### src/rtl/store_buffer_pkg.sv
// Shared types and constants for the posted-store buffer: port FSM encoding,
// bus widths and the default buffer depth.
package store_buffer_pkg;

  typedef enum logic [1:0] {
    ST_IDLE  = 2'b00,
    ST_WR    = 2'b01,
    ST_RD    = 2'b10,
    ST_RDONE = 2'b11
  } port_state_t;

  localparam int SB_DEPTH_DEFAULT = 4;
  localparam int ADDR_W           = 32;
  localparam int DATA_W           = 32;
  localparam int WADDR_W          = ADDR_W - 2;

  function automatic logic [ADDR_W-1:0] byte_addr(input logic [WADDR_W-1:0] waddr);
    return {waddr, 2'b00};
  endfunction

endpackage

### src/rtl/store_buffer_if.sv
// CPU-side and memory-side signals of the store buffer. The slave modport is
// the buffer's view; master is the view of the CPU/memory environment.
interface store_buffer_if;
  import store_buffer_pkg::*;

  logic              cpu_req;
  logic              cpu_we;
  logic [ADDR_W-1:0] cpu_addr;
  logic [DATA_W-1:0] cpu_wdata;
  logic [DATA_W-1:0] cpu_rdata;
  logic              cpu_stall;
  logic              mem_req;
  logic              mem_we;
  logic [ADDR_W-1:0] mem_addr;
  logic [DATA_W-1:0] mem_wdata;
  logic              mem_ack;
  logic [DATA_W-1:0] mem_rdata;
  logic              sb_empty;

  modport slave (
    input  cpu_req, cpu_we, cpu_addr, cpu_wdata, mem_ack, mem_rdata,
    output cpu_rdata, cpu_stall, mem_req, mem_we, mem_addr, mem_wdata, sb_empty
  );

  modport master (
    output cpu_req, cpu_we, cpu_addr, cpu_wdata, mem_ack, mem_rdata,
    input  cpu_rdata, cpu_stall, mem_req, mem_we, mem_addr, mem_wdata, sb_empty
  );

endinterface

### src/rtl/store_buffer_sb_fifo.sv
// Circular store FIFO: word address + data per entry, head/tail/count control,
// and a combinational youngest-match lookup for load forwarding.
module sb_fifo
  import store_buffer_pkg::*;
#(
  parameter int DEPTH = SB_DEPTH_DEFAULT
) (
  input  logic               clk,
  input  logic               rst,
  input  logic               push,
  input  logic [WADDR_W-1:0] push_addr,
  input  logic [DATA_W-1:0]  push_data,
  input  logic               pop,
  input  logic [WADDR_W-1:0] lookup_addr,
  output logic               hit,
  output logic [DATA_W-1:0]  hit_data,
  output logic [WADDR_W-1:0] head_addr,
  output logic [DATA_W-1:0]  head_data,
  output logic               full,
  output logic               empty
);

  localparam int PTR_W = $clog2(DEPTH);
  localparam int CNT_W = PTR_W + 1;

  logic [PTR_W-1:0]   head_q, head_d, tail_q, tail_d, idx;
  logic [CNT_W-1:0]   count_q, count_d;
  logic [DEPTH-1:0]   valid_q, valid_d;
  logic [WADDR_W-1:0] addr_q [DEPTH];
  logic [WADDR_W-1:0] addr_d [DEPTH];
  logic [DATA_W-1:0]  data_q [DEPTH];
  logic [DATA_W-1:0]  data_d [DEPTH];
  logic               do_push, do_pop;

  assign full      = (count_q == CNT_W'(DEPTH));
  assign empty     = (count_q == '0);
  assign do_push   = push & ~full;
  assign do_pop    = pop & ~empty;
  assign head_addr = addr_q[head_q];
  assign head_data = data_q[head_q];

  always_comb begin
    head_d  = head_q;
    tail_d  = tail_q;
    count_d = count_q;
    valid_d = valid_q;
    addr_d  = addr_q;
    data_d  = data_q;
    if (do_push) begin
      addr_d[tail_q]  = push_addr;
      data_d[tail_q]  = push_data;
      valid_d[tail_q] = 1'b1;
      tail_d          = tail_q + 1'b1;
    end
    if (do_pop) begin
      valid_d[head_q] = 1'b0;
      head_d          = head_q + 1'b1;
    end
    case ({do_push, do_pop})
      2'b10:   count_d = count_q + 1'b1;
      2'b01:   count_d = count_q - 1'b1;
      default: count_d = count_q;
    endcase
  end

  // Walk oldest to youngest so the last match seen is the youngest store.
  always_comb begin
    hit      = 1'b0;
    hit_data = '0;
    idx      = '0;
    for (int i = 0; i < DEPTH; i++) begin
      idx = head_q + PTR_W'(i);
      if (valid_q[idx] && (addr_q[idx] == lookup_addr)) begin
        hit      = 1'b1;
        hit_data = data_q[idx];
      end
    end
  end

  always_ff @(posedge clk or posedge rst) begin
    if (rst) begin
      head_q  <= '0;
      tail_q  <= '0;
      count_q <= '0;
      valid_q <= '0;
    end else begin
      head_q  <= head_d;
      tail_q  <= tail_d;
      count_q <= count_d;
      valid_q <= valid_d;
    end
  end

  always_ff @(posedge clk) begin
    addr_q <= addr_d;
    data_q <= data_d;
  end

endmodule

### src/rtl/store_buffer.sv
// Posted-store buffer between the MEM stage and a single-port memory: stores
// are buffered and drained in order, loads forward from the buffer or stall.
module store_buffer
  import store_buffer_pkg::*;
#(
  parameter int DEPTH = SB_DEPTH_DEFAULT
) (
  input  logic         clk,
  input  logic         rst,
  store_buffer_if.slave bus
);

  port_state_t        state_q, state_d;
  logic               mem_req_q, mem_req_d, mem_we_q, mem_we_d;
  logic [ADDR_W-1:0]  mem_addr_q, mem_addr_d;
  logic [DATA_W-1:0]  mem_wdata_q, mem_wdata_d, rdata_q, rdata_d;
  logic [ADDR_W-1:0]  cpu_word_addr;
  logic               is_store, is_load, hit, full, empty, push, pop, load_miss;
  logic [DATA_W-1:0]  hit_data, head_data;
  logic [WADDR_W-1:0] head_addr;

  assign cpu_word_addr = bus.cpu_addr & ~ADDR_W'(3);
  assign is_store      = bus.cpu_req & bus.cpu_we;
  assign is_load       = bus.cpu_req & ~bus.cpu_we;
  assign push          = is_store & ~full;
  assign pop           = (state_q == ST_WR) & bus.mem_ack;
  // In RDONE the frozen load is satisfied from the captured read data.
  assign load_miss     = is_load & ~hit & (state_q != ST_RDONE);

  sb_fifo #(.DEPTH(DEPTH)) u_fifo (
    .clk        (clk),
    .rst        (rst),
    .push       (push),
    .push_addr  (cpu_word_addr[ADDR_W-1:2]),
    .push_data  (bus.cpu_wdata),
    .pop        (pop),
    .lookup_addr(cpu_word_addr[ADDR_W-1:2]),
    .hit        (hit),
    .hit_data   (hit_data),
    .head_addr  (head_addr),
    .head_data  (head_data),
    .full       (full),
    .empty      (empty)
  );

  always_comb begin
    state_d     = state_q;
    mem_req_d   = mem_req_q;
    mem_we_d    = mem_we_q;
    mem_addr_d  = mem_addr_q;
    mem_wdata_d = mem_wdata_q;
    rdata_d     = rdata_q;
    case (state_q)
      ST_IDLE: begin
        if (load_miss) begin
          state_d    = ST_RD;
          mem_req_d  = 1'b1;
          mem_we_d   = 1'b0;
          mem_addr_d = cpu_word_addr;
        end else if (!empty) begin
          state_d     = ST_WR;
          mem_req_d   = 1'b1;
          mem_we_d    = 1'b1;
          mem_addr_d  = byte_addr(head_addr);
          mem_wdata_d = head_data;
        end
      end
      ST_WR: begin
        if (bus.mem_ack) begin
          state_d   = ST_IDLE;
          mem_req_d = 1'b0;
        end
      end
      ST_RD: begin
        if (bus.mem_ack) begin
          state_d   = ST_RDONE;
          mem_req_d = 1'b0;
          rdata_d   = bus.mem_rdata;
        end
      end
      ST_RDONE: state_d = ST_IDLE;
      default:  state_d = ST_IDLE;
    endcase
  end

  always_ff @(posedge clk or posedge rst) begin
    if (rst) begin
      state_q     <= ST_IDLE;
      mem_req_q   <= 1'b0;
      mem_we_q    <= 1'b0;
      mem_addr_q  <= '0;
      mem_wdata_q <= '0;
      rdata_q     <= '0;
    end else begin
      state_q     <= state_d;
      mem_req_q   <= mem_req_d;
      mem_we_q    <= mem_we_d;
      mem_addr_q  <= mem_addr_d;
      mem_wdata_q <= mem_wdata_d;
      rdata_q     <= rdata_d;
    end
  end

  assign bus.cpu_stall = ~rst & ((is_store & full) | load_miss);
  assign bus.cpu_rdata = (state_q == ST_RDONE) ? rdata_q : (hit ? hit_data : '0);
  assign bus.mem_req   = mem_req_q;
  assign bus.mem_we    = mem_we_q;
  assign bus.mem_addr  = mem_addr_q;
  assign bus.mem_wdata = mem_wdata_q;
  assign bus.sb_empty  = empty & (state_q == ST_IDLE);

endmodule

### src/flat_wrapper.sv
// flat-port wrapper written by rule: the top's interface ports become plain ports
module store_buffer_flat import store_buffer_pkg::*;
#(
  parameter int DEPTH = SB_DEPTH_DEFAULT
)
  (clk, rst, bus_cpu_req, bus_cpu_we, bus_cpu_addr, bus_cpu_wdata, bus_mem_ack, bus_mem_rdata, bus_cpu_rdata, bus_cpu_stall, bus_mem_req, bus_mem_we, bus_mem_addr, bus_mem_wdata, bus_sb_empty);
  store_buffer_if bus_i ();
  input  logic clk;
  input  logic rst;
  input wire logic [$bits(bus_i.cpu_req)-1:0] bus_cpu_req;
  input wire logic [$bits(bus_i.cpu_we)-1:0] bus_cpu_we;
  input wire logic [$bits(bus_i.cpu_addr)-1:0] bus_cpu_addr;
  input wire logic [$bits(bus_i.cpu_wdata)-1:0] bus_cpu_wdata;
  input wire logic [$bits(bus_i.mem_ack)-1:0] bus_mem_ack;
  input wire logic [$bits(bus_i.mem_rdata)-1:0] bus_mem_rdata;
  output wire logic [$bits(bus_i.cpu_rdata)-1:0] bus_cpu_rdata;
  output wire logic [$bits(bus_i.cpu_stall)-1:0] bus_cpu_stall;
  output wire logic [$bits(bus_i.mem_req)-1:0] bus_mem_req;
  output wire logic [$bits(bus_i.mem_we)-1:0] bus_mem_we;
  output wire logic [$bits(bus_i.mem_addr)-1:0] bus_mem_addr;
  output wire logic [$bits(bus_i.mem_wdata)-1:0] bus_mem_wdata;
  output wire logic [$bits(bus_i.sb_empty)-1:0] bus_sb_empty;
  assign bus_i.cpu_req = bus_cpu_req;
  assign bus_i.cpu_we = bus_cpu_we;
  assign bus_i.cpu_addr = bus_cpu_addr;
  assign bus_i.cpu_wdata = bus_cpu_wdata;
  assign bus_i.mem_ack = bus_mem_ack;
  assign bus_i.mem_rdata = bus_mem_rdata;
  assign bus_cpu_rdata = bus_i.cpu_rdata;
  assign bus_cpu_stall = bus_i.cpu_stall;
  assign bus_mem_req = bus_i.mem_req;
  assign bus_mem_we = bus_i.mem_we;
  assign bus_mem_addr = bus_i.mem_addr;
  assign bus_mem_wdata = bus_i.mem_wdata;
  assign bus_sb_empty = bus_i.sb_empty;
  store_buffer #(.DEPTH(DEPTH)) u_core (.clk(clk), .rst(rst), .bus(bus_i));
endmodule
### config.mk
export PLATFORM = asap7
export DESIGN_NAME = store_buffer_flat
export DESIGN_NICKNAME = d
export VERILOG_FILES = /design/src/rtl/store_buffer_pkg.sv /design/src/rtl/store_buffer_if.sv /design/src/rtl/store_buffer_sb_fifo.sv /design/src/rtl/store_buffer.sv /design/src/flat_wrapper.sv
export SDC_FILE = /design/constraint.sdc
export NUM_CORES = 1
export LEC_CHECK = 0
export BUFFER_PORTS_ARGS = -buffer_cell BUFx3_ASAP7_75t_R
export CAP_MARGIN = 15
export CELL_PAD_IN_SITES_DETAIL_PLACEMENT = 0
export CELL_PAD_IN_SITES_GLOBAL_PLACEMENT = 1
export CORE_AREA = 1 1 38.1 38.3
export CORNER = WC
export CTS_CLUSTER_DIAMETER = 30
export CTS_CLUSTER_SIZE = 10
export DETAILED_ROUTE_END_ITERATION = 12
export DIE_AREA = 0 0 39.1 39.3
export PLACE_DENSITY_LB_ADDON = 0.1
export SKIP_LAST_GASP = 1
export SLEW_MARGIN = 10
export SYNTH_ARGS = -nofsm -noshare
export SYNTH_HDL_FRONTEND = slang
export SYNTH_SLANG_ARGS = --single-unit
### constraint.sdc
# times in ps, capacitances in fF
create_clock -name clk -period 1730 [get_ports clk]
set_input_delay 173 -clock clk [delete_from_list [all_inputs] [get_ports clk]]
set_output_delay 173 -clock clk [all_outputs]
set_load 5 [all_outputs]
### asap7_excerpts/config.mk
# Some lines of asap7/config.mk
# The design's config.mk overrides what is set with ?=.
export DONT_USE_CELLS          = *x1p*_ASAP7* *xp*_ASAP7*
export DONT_USE_CELLS          += SDF* ICG*
export MIN_ROUTING_LAYER       ?= M2
export MIN_CLK_ROUTING_LAYER   ?= M4
export MAX_ROUTING_LAYER       ?= M7
### asap7_excerpts/tech.lef
# Some lines of asap7/lef/asap7_tech_1x_201209.lef
LAYER M2
  TYPE ROUTING ;
  DIRECTION HORIZONTAL ;
  WIDTH 0.018 ;
  PITCH 0.045 0.036 ;
END M2
LAYER M3
  TYPE ROUTING ;
  DIRECTION VERTICAL ;
  PITCH 0.036 ;
  WIDTH 0.018 ;
END M3
LAYER M4
  TYPE ROUTING ;
  DIRECTION HORIZONTAL ;
  PITCH 0.048 ;
  WIDTH 0.024 ;
END M4
LAYER M5
  TYPE ROUTING ;
  DIRECTION VERTICAL ;
  PITCH 0.048 ;
  WIDTH 0.024 ;
END M5
LAYER M6
  TYPE ROUTING ;
  DIRECTION HORIZONTAL ;
  PITCH 0.064 ;
  WIDTH 0.032 ;
END M6
LAYER M7
  TYPE ROUTING ;
  DIRECTION VERTICAL ;
  PITCH 0.064 ;
  WIDTH 0.032 ;
  TYPE ROUTING ;
  DIRECTION VERTICAL ;
END M7
# Some lines of asap7/lef/asap7sc7p5t_28_R_1x_220121a.lef
SITE asap7sc7p5t
  CLASS CORE ;
  SIZE 0.054 BY 0.270 ;
END asap7sc7p5t
### asap7_excerpts/setRC.tcl
# Some lines of asap7/setRC.tcl
# Resistance in kohm and capacitance in fF, per um of wire. Final timing uses extracted values instead.
set_layer_rc -layer M2 -resistance 4.62311E-02 -capacitance 1.84542E-01
set_layer_rc -layer M3 -resistance 3.63251E-02 -capacitance 1.53955E-01
set_layer_rc -layer M4 -resistance 2.03083E-02 -capacitance 1.89434E-01
set_layer_rc -layer M5 -resistance 1.93005E-02 -capacitance 1.71593E-01
set_layer_rc -layer M6 -resistance 1.18619E-02 -capacitance 1.76146E-01
set_layer_rc -layer M7 -resistance 1.25311E-02 -capacitance 1.47030E-01
set_wire_rc -signal -resistance 3.23151E-02 -capacitance 1.73323E-01
set_wire_rc -clock -resistance 5.13971E-02 -capacitance 1.44549E-01
### asap7_excerpts/cells.lib
/* An excerpt, not the whole library; the values are those that the flow read. It holds, for a
   selection of cell families, the type with the most total area after synthesis of the first run.
   It also covers part of the worst setup path after synthesis of the first run. Delay tables are
   given for some arcs of that path. Of an arc's conditions, only those that set its delay on the
   path are kept. All files have the units and conditions of the first. Other cells, attributes and
   tables are omitted. */
/* asap7/lib/NLDM/asap7sc7p5t_AO_RVT_SS_nldm_211120.lib.gz */
library (asap7sc7p5t_AO_RVT_SS_nldm_211120) {
  delay_model : table_lookup;
  capacitive_load_unit (1,ff);
  leakage_power_unit : "1pW";
  time_unit : "1ps";
  voltage_unit : "1V";
  input_threshold_pct_fall : 50;
  input_threshold_pct_rise : 50;
  nom_temperature : 100;
  nom_voltage : 0.63;
  output_threshold_pct_fall : 50;
  output_threshold_pct_rise : 50;
  slew_lower_threshold_pct_fall : 10;
  slew_lower_threshold_pct_rise : 10;
  slew_upper_threshold_pct_fall : 90;
  slew_upper_threshold_pct_rise : 90;
  operating_conditions (PVT_0P63V_100C) {
    process : 1;
    temperature : 100;
    voltage : 0.63;
  }
  cell (AO21x1_ASAP7_75t_R) {
    area : 0.08748;
    leakage_power () {
      value : 1595.57;
    }
    pin (Y) {
      direction : output;
      function : "(A1 * A2) + (B)";
      max_capacitance : 46.08;
    }
    pin (A1) {
      direction : input;
      capacitance : 0.514506;
      rise_capacitance : 0.514506;
      fall_capacitance : 0.50706;
    }
    pin (A2) {
      direction : input;
      capacitance : 0.528252;
      rise_capacitance : 0.528014;
      fall_capacitance : 0.528252;
    }
    pin (B) {
      direction : input;
      capacitance : 0.529141;
      rise_capacitance : 0.525341;
      fall_capacitance : 0.529141;
    }
  }
}
/* asap7/lib/NLDM/asap7sc7p5t_INVBUF_RVT_SS_nldm_220122.lib.gz */
library (asap7sc7p5t_INVBUF_RVT_SS_nldm_211120) {
  lu_table_template (delay_template_7x7_x1) {
    variable_1 : input_net_transition;
    variable_2 : total_output_net_capacitance;
  }
  cell (INVx1_ASAP7_75t_R) {
    area : 0.04374;
    pin (Y) {
      direction : output;
      function : "!A";
      max_capacitance : 46.08;
      timing () {
        related_pin : "A";
        timing_sense : negative_unate;
        timing_type : combinational;
        cell_rise (delay_template_7x7_x1) {
          index_1 ("5, 10, 20, 40, 80, 160, 320");
          index_2 ("0.72, 1.44, 2.88, 5.76, 11.52, 23.04, 46.08");
          values ( \
            "9.93603, 14.6233, 23.8787, 42.3144, 79.1168, 152.711, 299.817", \
            "11.7055, 16.4251, 25.6911, 44.1006, 80.8881, 154.471, 301.598", \
            "15.21, 20.0288, 29.3156, 47.7034, 84.4857, 158.116, 305.027", \
            "20.1677, 26.8262, 36.9058, 55.3468, 92.0173, 165.379, 312.396", \
            "26.7299, 36.0015, 49.924, 70.5385, 107.323, 180.453, 327.172", \
            "35.0102, 47.861, 67.3146, 96.2208, 137.845, 211.234, 357.597", \
            "45.5214, 63.2034, 89.6068, 130.32, 188.379, 272.288, 419.513" \
          );
        }
      }
    }
    pin (A) {
      direction : input;
      capacitance : 0.578766;
      rise_capacitance : 0.578766;
      fall_capacitance : 0.578112;
    }
  }
}
/* asap7/lib/NLDM/asap7sc7p5t_OA_RVT_SS_nldm_211120.lib.gz */
library (asap7sc7p5t_OA_RVT_SS_nldm_211120) {
  lu_table_template (delay_template_7x7_x1) {
    variable_1 : input_net_transition;
    variable_2 : total_output_net_capacitance;
  }
  cell (OA21x2_ASAP7_75t_R) {
    area : 0.10206;
    pin (Y) {
      direction : output;
      function : "(A1 * B) + (A2 * B)";
      max_capacitance : 92.16;
      timing () {
        related_pin : "B";
        timing_sense : positive_unate;
        timing_type : combinational;
        when : "(A1 * !A2)";
        cell_rise (delay_template_7x7_x1) {
          index_1 ("5, 10, 20, 40, 80, 160, 320");
          index_2 ("1.44, 2.88, 5.76, 11.52, 23.04, 46.08, 92.16");
          values ( \
            "31.3748, 37.1879, 47.3201, 66.2706, 103.404, 177.302, 324.842", \
            "32.7354, 38.5181, 48.6489, 67.6206, 104.745, 178.646, 326.18", \
            "35.238, 41.0318, 51.1656, 70.1338, 107.277, 181.18, 328.713", \
            "40.1875, 45.9779, 56.11, 75.0625, 112.223, 186.125, 333.661", \
            "48.4416, 54.4008, 64.7197, 83.7389, 120.904, 194.813, 342.381", \
            "60.4605, 66.692, 77.1917, 96.3661, 133.995, 207.638, 355.171", \
            "77.876, 84.6309, 95.6108, 115.022, 152.373, 226.569, 374.313" \
          );
        }
      }
    }
    pin (A1) {
      direction : input;
      capacitance : 0.513005;
      rise_capacitance : 0.508331;
      fall_capacitance : 0.513005;
    }
    pin (A2) {
      direction : input;
      capacitance : 0.542924;
      rise_capacitance : 0.542924;
      fall_capacitance : 0.542145;
    }
    pin (B) {
      direction : input;
      capacitance : 0.531608;
      rise_capacitance : 0.531608;
      fall_capacitance : 0.525547;
    }
  }
}
/* asap7/lib/NLDM/asap7sc7p5t_SEQ_RVT_SS_nldm_220123.lib */
library (asap7sc7p5t_SEQ_RVT_SS_nldm_220123) {
  cell (DFFHQNx1_ASAP7_75t_R) {
    area : 0.2916;
    leakage_power () {
      value : 3148.24;
    }
    pin (QN) {
      direction : output;
      function : "IQN";
      max_capacitance : 46.08;
    }
    pin (CLK) {
      direction : input;
      capacitance : 0.446638;
      rise_capacitance : 0.446567;
      fall_capacitance : 0.446638;
    }
    pin (D) {
      direction : input;
      capacitance : 0.524726;
      rise_capacitance : 0.524726;
      fall_capacitance : 0.518657;
    }
    ff (IQN,IQNN) {
      clocked_on : "CLK";
      next_state : "!D";
    }
  }
}
/* asap7/lib/NLDM/asap7sc7p5t_SIMPLE_RVT_SS_nldm_211120.lib.gz */
library (asap7sc7p5t_SIMPLE_RVT_SS_nldm_211120) {
  cell (NAND2x1_ASAP7_75t_R) {
    area : 0.08748;
    leakage_power () {
      value : 1019.9;
    }
    pin (Y) {
      direction : output;
      function : "(!A) + (!B)";
      max_capacitance : 46.08;
    }
    pin (A) {
      direction : input;
      capacitance : 0.924899;
      rise_capacitance : 0.924899;
      fall_capacitance : 0.89242;
    }
    pin (B) {
      direction : input;
      capacitance : 0.924444;
      rise_capacitance : 0.924352;
      fall_capacitance : 0.924444;
    }
  }
}
== Word level (Yosys, flattened, before mapping) ==
Index checks and enable logic that the tools add are counted.
Widths: inputs -> output; s select.
Operators by class
  $add $sub $neg: 6
  order comparisons: 13
  equal/unequal tests: 16
  multiplexer cells: 67
  bitwise logic cells: 26
  reductions and logical operators: 17
Operators with widths (number)
  $mux 32: 17
  $mux 30: 9
  $bmux 32 s2: 4
  $bmux 30 s2: 4
  $bwmux 128: 1
  $bwmux 120: 1
  $eq 30x30->1: 4
  $demux 32 s2: 1
  $demux 30 s2: 1
  $ge 3x3->1 const B: 5
  $lt 2x3->1 const B: 5
  $not 2->3: 5
  $mux 1: 14
  $and 1x1->1: 11
  $reduce_and 3->1: 3
  $bmux 1 s2: 4
  $mux 2: 4
  $mux 4: 2
  $ne 2x2->1 const B: 4
  $pmux 2 s4: 1
  $logic_and 1x1->1: 7
  $eq 2x2->1 const B: 3
  $not 1->1: 6
  $pmux 3 s2: 1
  21 further kinds: 28
Word-level totals
  bits in registers: 359
  logic and storage cells: 163

== Depth between registers and ports, before layout ==
Gate-level depths: netlist of the first run.
  depth in word-level cells: 15
  gate-level depth with buffers: 15
  depth with buffers taken out: 10

== Cells and area by module ==
A second synthesis of the first run with hierarchy kept.
Second synthesis, totals
  cell total of the unflattened synthesis: 3283
  area, all modules: 387.186 sq um
By module, submodules not included
  sb_fifo: instances 1, cells each 2697, area an instance 307.434 sq um, seq. area each 76.487 sq um
  store_buffer: instances 1, cells each 586, area an instance 79.753 sq um, seq. area each 37.150 sq um

== Least setup slack after synthesis of the first run ==
No wires, ideal clock.
  path kind: input -> output
  from: input port rst
  to: output port bus_cpu_stall
  arrival: 851.2 ps
  path slack: 705.8 ps
  cell stages on the path: 2
  path buffers: 0
  path through: INVx1 > OA21x2
Between the ends
  word-level cells in the longest chain between the ends: 2
RTL lines
  start: declaration: RTL line flat_wrapper.sv:9  | input logic rst;
  $not 1->1: RTL line store_buffer.sv:104  | assign bus.cpu_stall = ~rst & ((is_store & full) | load_miss);
  $and 1x1->1: RTL line store_buffer.sv:104
  end: declaration: RTL line flat_wrapper.sv:17  | output wire logic [$bits(bus_i.cpu_stall)-1:0] bus_cpu_stall;
Every way passes these cells.

== Worst setup path in the final report of the first run ==
  from: register u_core.u_fifo.head_q[0]
  to: output port bus_cpu_rdata[6]
Between the ends
  word-level cells in the longest chain between the ends: 12
  elaborated cells on any way between the ends: 57
  classes of those cells: add/sub (3); eq/ne (4); mux (42); bitwise (4); reduce/logical (4)
RTL lines
  start: declaration: RTL line store_buffer_sb_fifo.sv:26  | logic [PTR_W-1:0] head_q, head_d, tail_q, tail_d, idx;
  start signal: assignment: RTL line store_buffer_sb_fifo.sv:82  | head_q <= '0;
  start signal: assignment: RTL line store_buffer_sb_fifo.sv:87  | head_q <= head_d;
  $add 2x1->2 / $not 2->3 (equally long branches): RTL line store_buffer_sb_fifo.sv:72, store_buffer_sb_fifo.sv:73, store_buffer_sb_fifo.sv:75
  $not 2->3 (implied by the code) / $bmux 30 s2 (equally long branches): RTL line store_buffer_sb_fifo.sv:73, store_buffer_sb_fifo.sv:75
  $bmux 30 s2 / $mux 30 (equally long branches): RTL line store_buffer_sb_fifo.sv:73  | if (valid_q[idx] && (addr_q[idx] == lookup_addr)) begin
  $mux 30 (implied by the code): RTL line store_buffer_sb_fifo.sv:73
  $mux 30 (implied by the code) / $eq 30x30->1 (equally long branches): RTL line store_buffer_sb_fifo.sv:73
  $eq 30x30->1 / $logic_and 1x1->1 (equally long branches): RTL line store_buffer_sb_fifo.sv:73
  $logic_and 1x1->1, or another cell as far along: RTL line store_buffer_sb_fifo.sv:73
  $mux 32 / $mux 1 (equally long branches) (3 in a row): RTL line store_buffer_sb_fifo.sv:73
  $mux 32 (*) (2 in a row): RTL line store_buffer.sv:105  | assign bus.cpu_rdata = (state_q == ST_RDONE) ? rdata_q : (hit ? hit_data : '0);
  end: declaration: RTL line flat_wrapper.sv:16  | output wire logic [$bits(bus_i.cpu_rdata)-1:0] bus_cpu_rdata;
Mark *: on every way between the ends. The rest lies on a longest branch, timed or not. The select of a mux whose other input is x is not followed.

== The excerpt's cells in the synthesized netlist of the first run ==
Instances and area
  DFFHQNx1: number 248, area of all instances 72.317 sq um
  AO21x1: number 473, area of all instances 41.378 sq um
  NAND2x1: number 383, area of all instances 33.505 sq um
  OA21x2: number 278, area of all instances 28.373 sq um
  INVx1: number 266, area of all instances 11.635 sq um
  types not in the excerpt (41): number 1798, area of all instances 221.397 sq um
  total: number 3446, area of all instances 408.604 sq um

== Cell delays on the worst setup path before layout of the first run ==
No wires, ideal clock.
Start of the path
  path kind: input -> output
  input arrival: 173.0 ps
Arc by arc
  INVx1: pins A->Y, transitions fall->rise, input transition 0.0 ps, load capacitance 77.27 fF, arc delay 497.2 ps, output arrival 670.2 ps
  OA21x2: pins B->Y, transitions rise->rise, input transition 1093.0 ps, load capacitance 5.00 fF, arc delay 181.1 ps, output arrival 851.2 ps
At the end point
  arrival: 851.2 ps
  data required time: 1557.0 ps
  path slack: 705.8 ps

==> flow_metrics.tcl, run 1 <==
set metrics [dict create \
    status "complete, no violations" \
    p_total_mw 1.950 \
    rsz0062_at_grt "no" \
    rows 137 \
    slew_violations 0 \
    hold_path_class "input port to asynchronous set/reset pin" \
    finalCoreUtilization_pct 31.97 \
    cts_buffers 41 \
    max_stage_delay_ps 156 \
    maxSlewHeadroom_pct 13.22 \
    cts_max_level 2 \
    gp_congestion 0.6293 \
    p_switching_mw 0.8483 \
    grt_util_all_layers_pct 9.820 \
    final_cell_mix "AO21x1 (473), NAND2x1 (383), OA21x2 (278), INVx1 (263), AND2x2 (257)" \
    crit_slowest_cell "BUFx2" \
    power_frac_seq_pct 23.4 \
    postCtsSetupRepairBufs 0 \
    drc 0 \
    start_util_pct 29.82 \
    startpoint_type "flip-flop" \
    combinationalPowerShare_pct 65.4 \
    cts_hold_buf 0 \
    cts_resized 0 \
    wire_per_inst_um 3.326 \
    cts.clk_slew.worst_paths_ps 17 \
    yosys_warnings 1 \
    die_area_mm2 0.001537 \
    fp.dieW_um 39.10 \
    cellPowerDensity_mw_per_mm2 4453 \
    place_ws_ps 369.9 \
    synthToLayoutAreaGrowth_pct 7.197 \
    grt_max_degree 100 \
    vias 31690 \
    worstRegToRegCells 13 \
    synthCells 3446 \
    drv_cap 0 \
    fin_area_um2 438.0 \
    cp.arrival_ps 1351 \
    ios 201 \
    clkPwrFrac_pct 11.2 \
    tightest_slew_ps 277.7 \
    grt_overflow_total 0 \
    post-route-min-period_ps 1524 \
    period_share_pct 88.08 \
    final_common_cell "AO21x1" \
    fmaxAchievable_mhz 656.3 \
    end_kind "output pin" \
    clk_latency_ps 145 \
    setup_ws_ps 206.3 \
    core_area_mm2 0.001370 \
    ff2ff_setup_slack_ps 511 \
    drt_iter0_drc 790 \
    cp_common_cell "AND5x1" \
    nFillCells 6500 \
    p_sw_share_pct 43.50 \
    r2r-start "u_core.u_fifo.head_q[1]" \
    finalSetupTns_ps 0 \
    yosysSeqAreaShare_pct 27.81 \
    worstPathRequired_ps 1557 \
    final_antenna_net_count 0 \
    synth_seq_cells 357 \
    wl_mm 13.03 \
    finClkSkew_ps 16.56 \
    cts_tree "done" \
    multi_input_area_um2 260.5 \
    io_buffer_count 196 \
    synth_area_per_cell_um2 0.1186 \
    crit_type "flip-flop to output pin" \
    grt_pass1_vias 27240 \
    fin_nets 3656 \
    synth_cell_types 46 \
    p_leak_nw 4803 \
    max-vdd-ir-drop_mv 1.137 \
    insertedDiodeCount 0 \
    hpwl_mm 9.545 \
    vias_per_cell 8.088 \
    cts-root-buf "BUFx8" \
    crit_chain "BUFx6f -> BUFx5 -> NAND2x1 -> OA211x2 -> AOI21x1 -> AND5x1 -> AND5x1 -> AND5x1 -> BUFx2 -> NAND2x1 -> OA211x2 -> AOI21x1 -> AO21x2 -> BUFx3" \
    r2r_end "u_core.bus.mem_addr[12]" \
    internal_power_mw 1.097 \
    cts.sinks 357 \
    synthesis.area_um2 408.6 \
    cp_max_fo 84 \
    seq_area_um2 113.6 \
    setup_viol 0 \
    cts.path.max_buffers 3 \
    final-hold-violation-count 0 \
    dr.pass1.iters 5 \
    die_h_um 39.30 \
    drive_above_1_share_pct 35.10 \
    dpl-instance-area_um2 423.1 \
    grt_pass1_wl_mm 18.16 \
]
[stage by stage]
stage	hold WS, ps	cells
after floorplan	79.07	3555
after global placement	83.57	3855
after detailed placement	84.63	3855
after CTS	41.04	3918
after global routing	41.24	3918
final	54.57	3918
[power groups by stage]
stage	sequential (mW)	clock, mW	combinational (mW)
final	0.456	0.219	1.27
after global routing	0.463	0.232	1.33
after CTS	0.457	0.224	1.27
after detailed placement	0.461	0	1.27
after global placement	0.461	0	1.26
after floorplan	0.448	0	1.10
[state kept, by name, indices dropped and copies added, names as in the netlist]
signal                 count
u_core.bus.mem_req         1
u_core.u_fifo.data_q     128
u_core.u_fifo.tail_q       2
u_core.bus.mem_wdata      32
u_core.bus.mem_addr       30
u_core.rdata_q            32
u_core.u_fifo.head_q       2
u_core.u_fifo.valid_q      4
u_core.state_q             2
u_core.u_fifo.addr_q     120
u_core.bus.mem_we          1
u_core.u_fifo.count_q      3
[worst max-delay path by stage]
stage	from	endpoint	slack, ps
after global routing	u_core.u_fifo.head_q[0]	bus_cpu_rdata[6]	154
after floorplan	rst	bus_cpu_stall	706
after CTS	u_core.u_fifo.head_q[0]	bus_cpu_rdata[6]	204
after global placement	u_core.u_fifo.head_q[0]	bus_cpu_rdata[6]	376
final	u_core.u_fifo.head_q[0]	bus_cpu_rdata[6]	206
after detailed placement	u_core.u_fifo.head_q[0]	bus_cpu_rdata[6]	370
[cells in the mapped netlist (all sizes together)]
library cell | number | area, um2
AO21 | 502 | 44.34
NAND2 | 383 | 33.50
BUF | 289 | 22.60
OA21 | 278 | 28.37
INV | 268 | 11.80
AND2 | 257 | 22.48
DFFHQN | 248 | 72.32
NOR2 | 238 | 20.88
OA211 | 219 | 25.54
DFFASRHQN | 109 | 41.32
OAI21 | 94 | 10.96
AOI21 | 75 | 8.748
XNOR2 | 72 | 11.55
OR3 | 64 | 5.599
OAI22 | 38 | 5.540
AND4 | 28 | 2.858
OR2 | 28 | 2.449
AOI22 | 23 | 3.353
AND3 | 22 | 1.925
AOI211 | 21 | 3.674
NOR3 | 21 | 3.368
NAND3 | 20 | 3.208
OR5 | 20 | 2.333
OR4 | 19 | 1.939
AND5 | 18 | 2.100
AO211 | 16 | 3.732
OA22 | 13 | 1.895
OA31 | 12 | 2.624
AO221 | 10 | 1.458
AO22 | 9 | 1.181
AO32 | 9 | 1.050
OA33 | 8 | 1.166
AOI221 | 6 | 1.225
AO31 | 4 | 0.9331
XOR2 | 2 | 0.3208
OA222 | 1 | 0.1750
TIEHI | 1 | 0.04374
TIELO | 1 | 0.04374
[cells by family after synthesis]
group           count (synthesis)  share of synthesized area (%)
other cells                     2                        0.02141
compound gates               1338                          35.73
buf+inv                       557                          8.417
simple gates                 1118                          25.12
flops                         357                          27.81
xor+xnor                       74                          2.905
[worst max-delay path, delay by kind of cell, from the launching register on]
kind	cells	cell delay, ps
simple gates	5	345
flops	1	122
compound gates	5	241
buf+inv	4	407
[metal layers]
layer	wire length, um	vias up	track usage [%]
M2	5289	18110	22.41
M5	423	6	2.169
M1	-	12010	-
M7	0	-	0
M6	0	0	0
M3	6439	1363	20.61
M4	879	202	2.410
[cell type report]
cell class                      instances  share of cell area, %
Multi-Input combinational cell       2530                  59.47
Clock inverter                          2                 0.1598
Timing Repair Buffer                  246                  5.030
Clock buffer                           61                  3.255
Sequential cell                       357                  25.94
Inverter                              268                  2.746
Tie cell                              111                  1.108
Tap cell                              343                  2.283
(Power assumes the default switching activity.)
==> run 2: changes to the inputs <==
- CORE_AREA: 1 1 38.1 38.3 -> 1 1 53.3 27.4
- DIE_AREA: 0 0 39.1 39.3 -> 0 0 54.3 28.4
- SKIP_CTS_REPAIR_TIMING: unset -> 1
==> flow_metrics.tcl, run 2 (same netlist as run 1, synthesis figures left out) <==
set metrics [dict create \
    status "complete, no violations" \
    die_h_um 28.40 \
    finalSetupTns_ps 0 \
    insertedDiodeCount 0 \
    ios 201 \
    fin_area_um2 442.8 \
    cts.sinks 357 \
    gp_congestion 0.6460 \
    path_buf_inv 5 \
    cts.path.max_buffers 3 \
    dpl-instance-area_um2 422.2 \
    grt_util_all_layers_pct 10.90 \
    drive_above_1_share_pct 35.29 \
    io_buffer_count 196 \
    slew_violations 0 \
    crit_slowest_cell "DFFASRHQNx1" \
    end_kind "output pin" \
    drc 0 \
    cts_max_level 2 \
    vias_per_cell 8.622 \
    hpwl_mm 10.76 \
    tightest_slew_ps 297.9 \
    rsz0062_at_grt "no" \
    final-hold-violation-count 0 \
    finClkSkew_ps 17.17 \
    rows 97 \
    reg.largest.list "u_core.u_fifo.data_q (128), u_core.u_fifo.addr_q (120)" \
    final_common_cell "AO21x1" \
    cts_buffers 41 \
    synthToLayoutAreaGrowth_pct 8.360 \
    start_util_pct 29.85 \
    fin_nets 3664 \
    grt_pass1_wl_mm 19.78 \
    clk_latency_ps 127 \
    cp_max_fo 50 \
    post-route-min-period_ps 1488 \
    vias 33460 \
    grt_pass1_vias 28230 \
    hold_path_class "input port to asynchronous set/reset pin" \
    grt_max_degree 87 \
    dr.pass1.iters 7 \
    drv_cap 0 \
    crit_type "flip-flop to output pin" \
    crit_chain "BUFx5 -> BUFx2 -> NOR2x1 -> AOI22x1 -> AND4x1 -> AND4x1 -> AND5x1 -> BUFx5 -> OR5x1 -> BUFx3 -> OA211x2 -> AOI21x1 -> AO21x2 -> BUFx3" \
    cellPowerDensity_mw_per_mm2 4650 \
    core_area_mm2 0.001369 \
    cts_tree "done" \
    setup_viol 0 \
    fmaxAchievable_mhz 672.0 \
    critical-path-top-delay-family "buffers and inverters" \
    startpoint_type "flip-flop" \
    p_leak_nw 4936 \
    maxSlewHeadroom_pct 6.893 \
    regMostFlops "u_core.u_fifo.data_q" \
    wire_per_inst_um 3.744 \
    largest_register_ffs 128 \
    period_share_pct 86.02 \
    drt_iter0_drc 749 \
    fp.dieW_um 54.30 \
    max_stage_delay_ps 164 \
    worstPathRequired_ps 1557 \
    wl_mm 14.53 \
    grt_overflow_total 0 \
    final_cell_mix "AO21x1 (473), NAND2x1 (383), OA21x2 (278), INVx1 (263), AND2x2 (257)" \
    cts-root-buf "BUFx16f" \
    cp.arrival_ps 1315 \
    die_area_mm2 0.001542 \
    cts.clk_slew.worst_paths_ps 17 \
    max-vdd-ir-drop_mv 1.190 \
    final_antenna_net_count 0 \
]
[run 2: worst register-to-register path, delay by kind of cell (launching register included)]
family / cells / stage delay (ps)
AND/OR/NAND/NOR: 4 / 307
AO/OA/AOI/OAI: 5 / 388
buffers and inverters: 3 / 405
flip-flops: 1 / 164
[run 2: layout make-up]
class,count,area (um2)
clock buffers,64,19.16
clock inverters,3,1.371
fillers,6539,926.2
inverters,268,12.00
multi-input cells,2530,260.5
flip-flops and latches,357,113.6
well taps,293,8.544
tie cells,111,4.855
repair buffers,254,22.72
[run 2: final timing paths]
path | start | end | slack [ps] | depth (start not counted)
worst max-delay path | u_core.u_fifo.head_q[1] | bus_cpu_rdata[6] | 242 | 14
worst min-delay path | rst | u_core.bus.mem_wdata[28] | 73 | 2
worst max register to register | u_core.u_fifo.head_q[1] | u_core.bus.mem_addr[12] | 452 | 12
worst min register to register | u_core.bus.mem_addr[3] | u_core.bus.mem_addr[3] | 86 | 1
max in group asynchronous | rst | u_core.bus.mem_wdata[14] | 1470 | 3
min in group clk | bus_mem_rdata[0] | u_core.rdata_q[0] | 83 | 2
[run 2: per-layer routing]
metal / vias up / wire (um) / part of all wire [%] / track usage (%)
M5: 14 / 398 / 2.7 / 2.002
M6: 0 / 108 / 0.74 / 0.7469
M2: 18950 / 6790 / 47 / 29.28
M3: 2181 / 5161 / 36 / 15.98
M4: 277 / 2068 / 14 / 6.595
M1: 12030 / - / - / -
M7: - / 0 / 0 / 0
[run 2: stage by stage]
stage	util [%]	hold slack (ps)	setup WS, ps	total power, mW	std cells
6_report	32.34	73.33	241.8	2.059	3880
5_1_grt	32.34	66.24	209.9	2.132	3880
4_1_cts	32.34	62.12	264.9	2.050	3880
3_5_place_dp	30.84	85.81	405.1	1.760	3813
3_3_place_gp	30.84	83.60	411.4	1.757	3813
2_1_floorplan	-	79.07	705.8	1.544	3555
[run 2: report_power, final]
part,internal [mW],switching (mW)
registers,0.369,0.0888
logic,0.597,0.714
clock network,0.193,0.0912
==> run 3: changes to the inputs <==
--- a/config.mk
+++ b/config.mk
@@ -10,10 +10,10 @@
 export CELL_PAD_IN_SITES_DETAIL_PLACEMENT = 0
 export CELL_PAD_IN_SITES_GLOBAL_PLACEMENT = 1
-export CORE_AREA = 1 1 53.3 27.4
+export CORE_AREA = 1 1 38.1 38.3
 export CORNER = WC
 export CTS_CLUSTER_DIAMETER = 30
 export CTS_CLUSTER_SIZE = 10
 export DETAILED_ROUTE_END_ITERATION = 12
-export DIE_AREA = 0 0 54.3 28.4
+export DIE_AREA = 0 0 39.1 39.3
 export PLACE_DENSITY_LB_ADDON = 0.1
 export SKIP_CTS_REPAIR_TIMING = 1
==> constraint.sdc (replaced) <==
# times in ps, capacitances in fF
create_clock -name clk -period 1730 [get_ports clk]
set_input_delay 173 -clock clk [delete_from_list [all_inputs] [get_ports clk]]
set_output_delay 173 -clock clk [all_outputs]
set_load 1 [all_outputs]
==> flow_metrics.tcl, run 3 (same netlist as run 1, synthesis figures left out) <==
set metrics [dict create \
    status "complete, no violations" \
    rows 137 \
    final_common_cell "AO21x1" \
    dr.pass1.iters 4 \
    wl_mm 13.21 \
    wl_m3_mm 6.535 \
    finClkSkew_ps 16.34 \
    drive_above_1_share_pct 35.18 \
    cellPowerDensity_mw_per_mm2 4383 \
    grt_overflow_total 0 \
    ff2ff_setup_slack_ps 476 \
    reg.largest.list "u_core.u_fifo.data_q (128), u_core.u_fifo.addr_q (120)" \
    clk_latency_ps 148 \
    finalSetupTns_ps 0 \
    die_area_mm2 0.001537 \
    hold_path_class "input port to asynchronous set/reset pin" \
    vias 32010 \
    final-hold-violation-count 0 \
    nFillCells 6634 \
    wire_per_inst_um 3.369 \
    p_leak_nw 4821 \
    vias_per_cell 8.161 \
    grt_pass1_vias 27450 \
    fp.dieW_um 39.10 \
    final_cell_mix "AO21x1 (473), NAND2x1 (383), OA21x2 (278), INVx1 (263), AND2x2 (257)" \
    core_area_mm2 0.001370 \
    hpwl_mm 9.599 \
    cts.sinks 357 \
    cts.path.max_buffers 3 \
    maxSlewHeadroom_pct 18.20 \
    cp_max_fo 72 \
    gp_congestion 0.6160 \
    cp.arrival_ps 1391 \
    fin_area_um2 439.0 \
    end_kind "output pin" \
    die_h_um 39.30 \
    max-vdd-ir-drop_mv 1.573 \
    setup_viol 0 \
    start_util_pct 29.82 \
    fmaxAchievable_mhz 639.5 \
    cts_buffers 41 \
    cts_tree "done" \
    cts_max_level 2 \
    drt-m2-wl_mm 5.406 \
    ios 201 \
    tightest_slew_ps 261.8 \
    seq_area_um2 113.6 \
    largest_register_ffs 128 \
    regMostFlops "u_core.u_fifo.data_q" \
    drv_cap 0 \
    setup_ws_ps 166.3 \
    io_buffer_count 196 \
    cts-root-buf "BUFx8" \
    p_total_mw 1.924 \
    grt_pass1_wl_mm 18.37 \
    slew_violations 0 \
    rsz0062_at_grt "no" \
    drc 0 \
    grt_max_degree 98 \
    crit_type "flip-flop to output pin" \
    wl_m4_um 891 \
    worstPathRequired_ps 1557 \
    fin_nets 3658 \
    startpoint_type "flip-flop" \
    dpl-instance-area_um2 423.1 \
    post-route-min-period_ps 1564 \
    multi_input_area_um2 260.5 \
    final_antenna_net_count 0 \
    drt_iter0_drc 673 \
    grt_util_all_layers_pct 9.930 \
    period_share_pct 90.39 \
    insertedDiodeCount 0 \
    place_ws_ps 359.0 \
    cts.clk_slew.worst_paths_ps 17 \
    synthToLayoutAreaGrowth_pct 7.433 \
    finalCoreUtilization_pct 32.04 \
]
[run 3: through the flow]
stage               hold WS (ps)  cells
floorplan                  79.07   3555
global placement           83.11   3855
detailed placement         83.59   3855
CTS                        37.88   3920
global route               38.24   3922
finish                     49.28   3922
[run 3: final timing paths]
| kind | start | end | cells past startpoint |
|---|---|---|---|
| setup / recovery | u_core.u_fifo.head_q[1] | bus_cpu_rdata[30] | 14 |
| hold reg to reg | u_core.bus.mem_we | u_core.bus.mem_we | 1 |
| max in group asynchronous | rst | u_core.bus.mem_addr[20] | 3 |
| min in group clk | bus_cpu_wdata[14] | u_core.u_fifo.data_q[46] | 2 |
| setup reg to reg | u_core.u_fifo.head_q[1] | u_core.bus.mem_addr[21] | 13 |
| hold / removal | rst | u_core.bus.mem_wdata[27] | 2 |
[run 3: where the power goes]
group	internal, mW	total [mW]	switching (mW)
Clock	0.135	0.222	0.0871
Combinational	0.596	1.25	0.647
Sequential	0.369	0.455	0.0854
Total	1.10	1.92	0.819
[run 3: final cells by class]
class	count	share of cell area [%]
Multi-Input combinational cell	2530	59.34
Sequential cell	357	25.89
Timing Repair Buffer	248	5.185
Clock buffer	63	3.282
Inverter	268	2.733
Tap cell	343	2.278
Tie cell	111	1.106
Clock inverter	2	0.1860
[run 3: worst max-delay path: stages (launching register included)]
cell         delay, ps
DFFASRHQNx1        111
BUFx5              109
BUFx3              137
NOR2x1              63
OA211x2             73
AO21x1              42
AO21x1              35
OR5x1               72
OR4x1               69
OR5x1              146
BUFx2              107
OA211x2             80
AOI21x1             30
AO21x2              45
BUFx3               26
[run 3: routing by layer]
metal | vias up | global-route usage (%) | part of all wire, %
M6 | 0 | 0 | 0.023
M4 | 202 | 2.048 | 6.7
M1 | 12020 | - | -
M5 | 6 | 1.970 | 2.8
M7 | - | 0 | 0
M3 | 1411 | 20.96 | 49
M2 | 18370 | 23.08 | 41
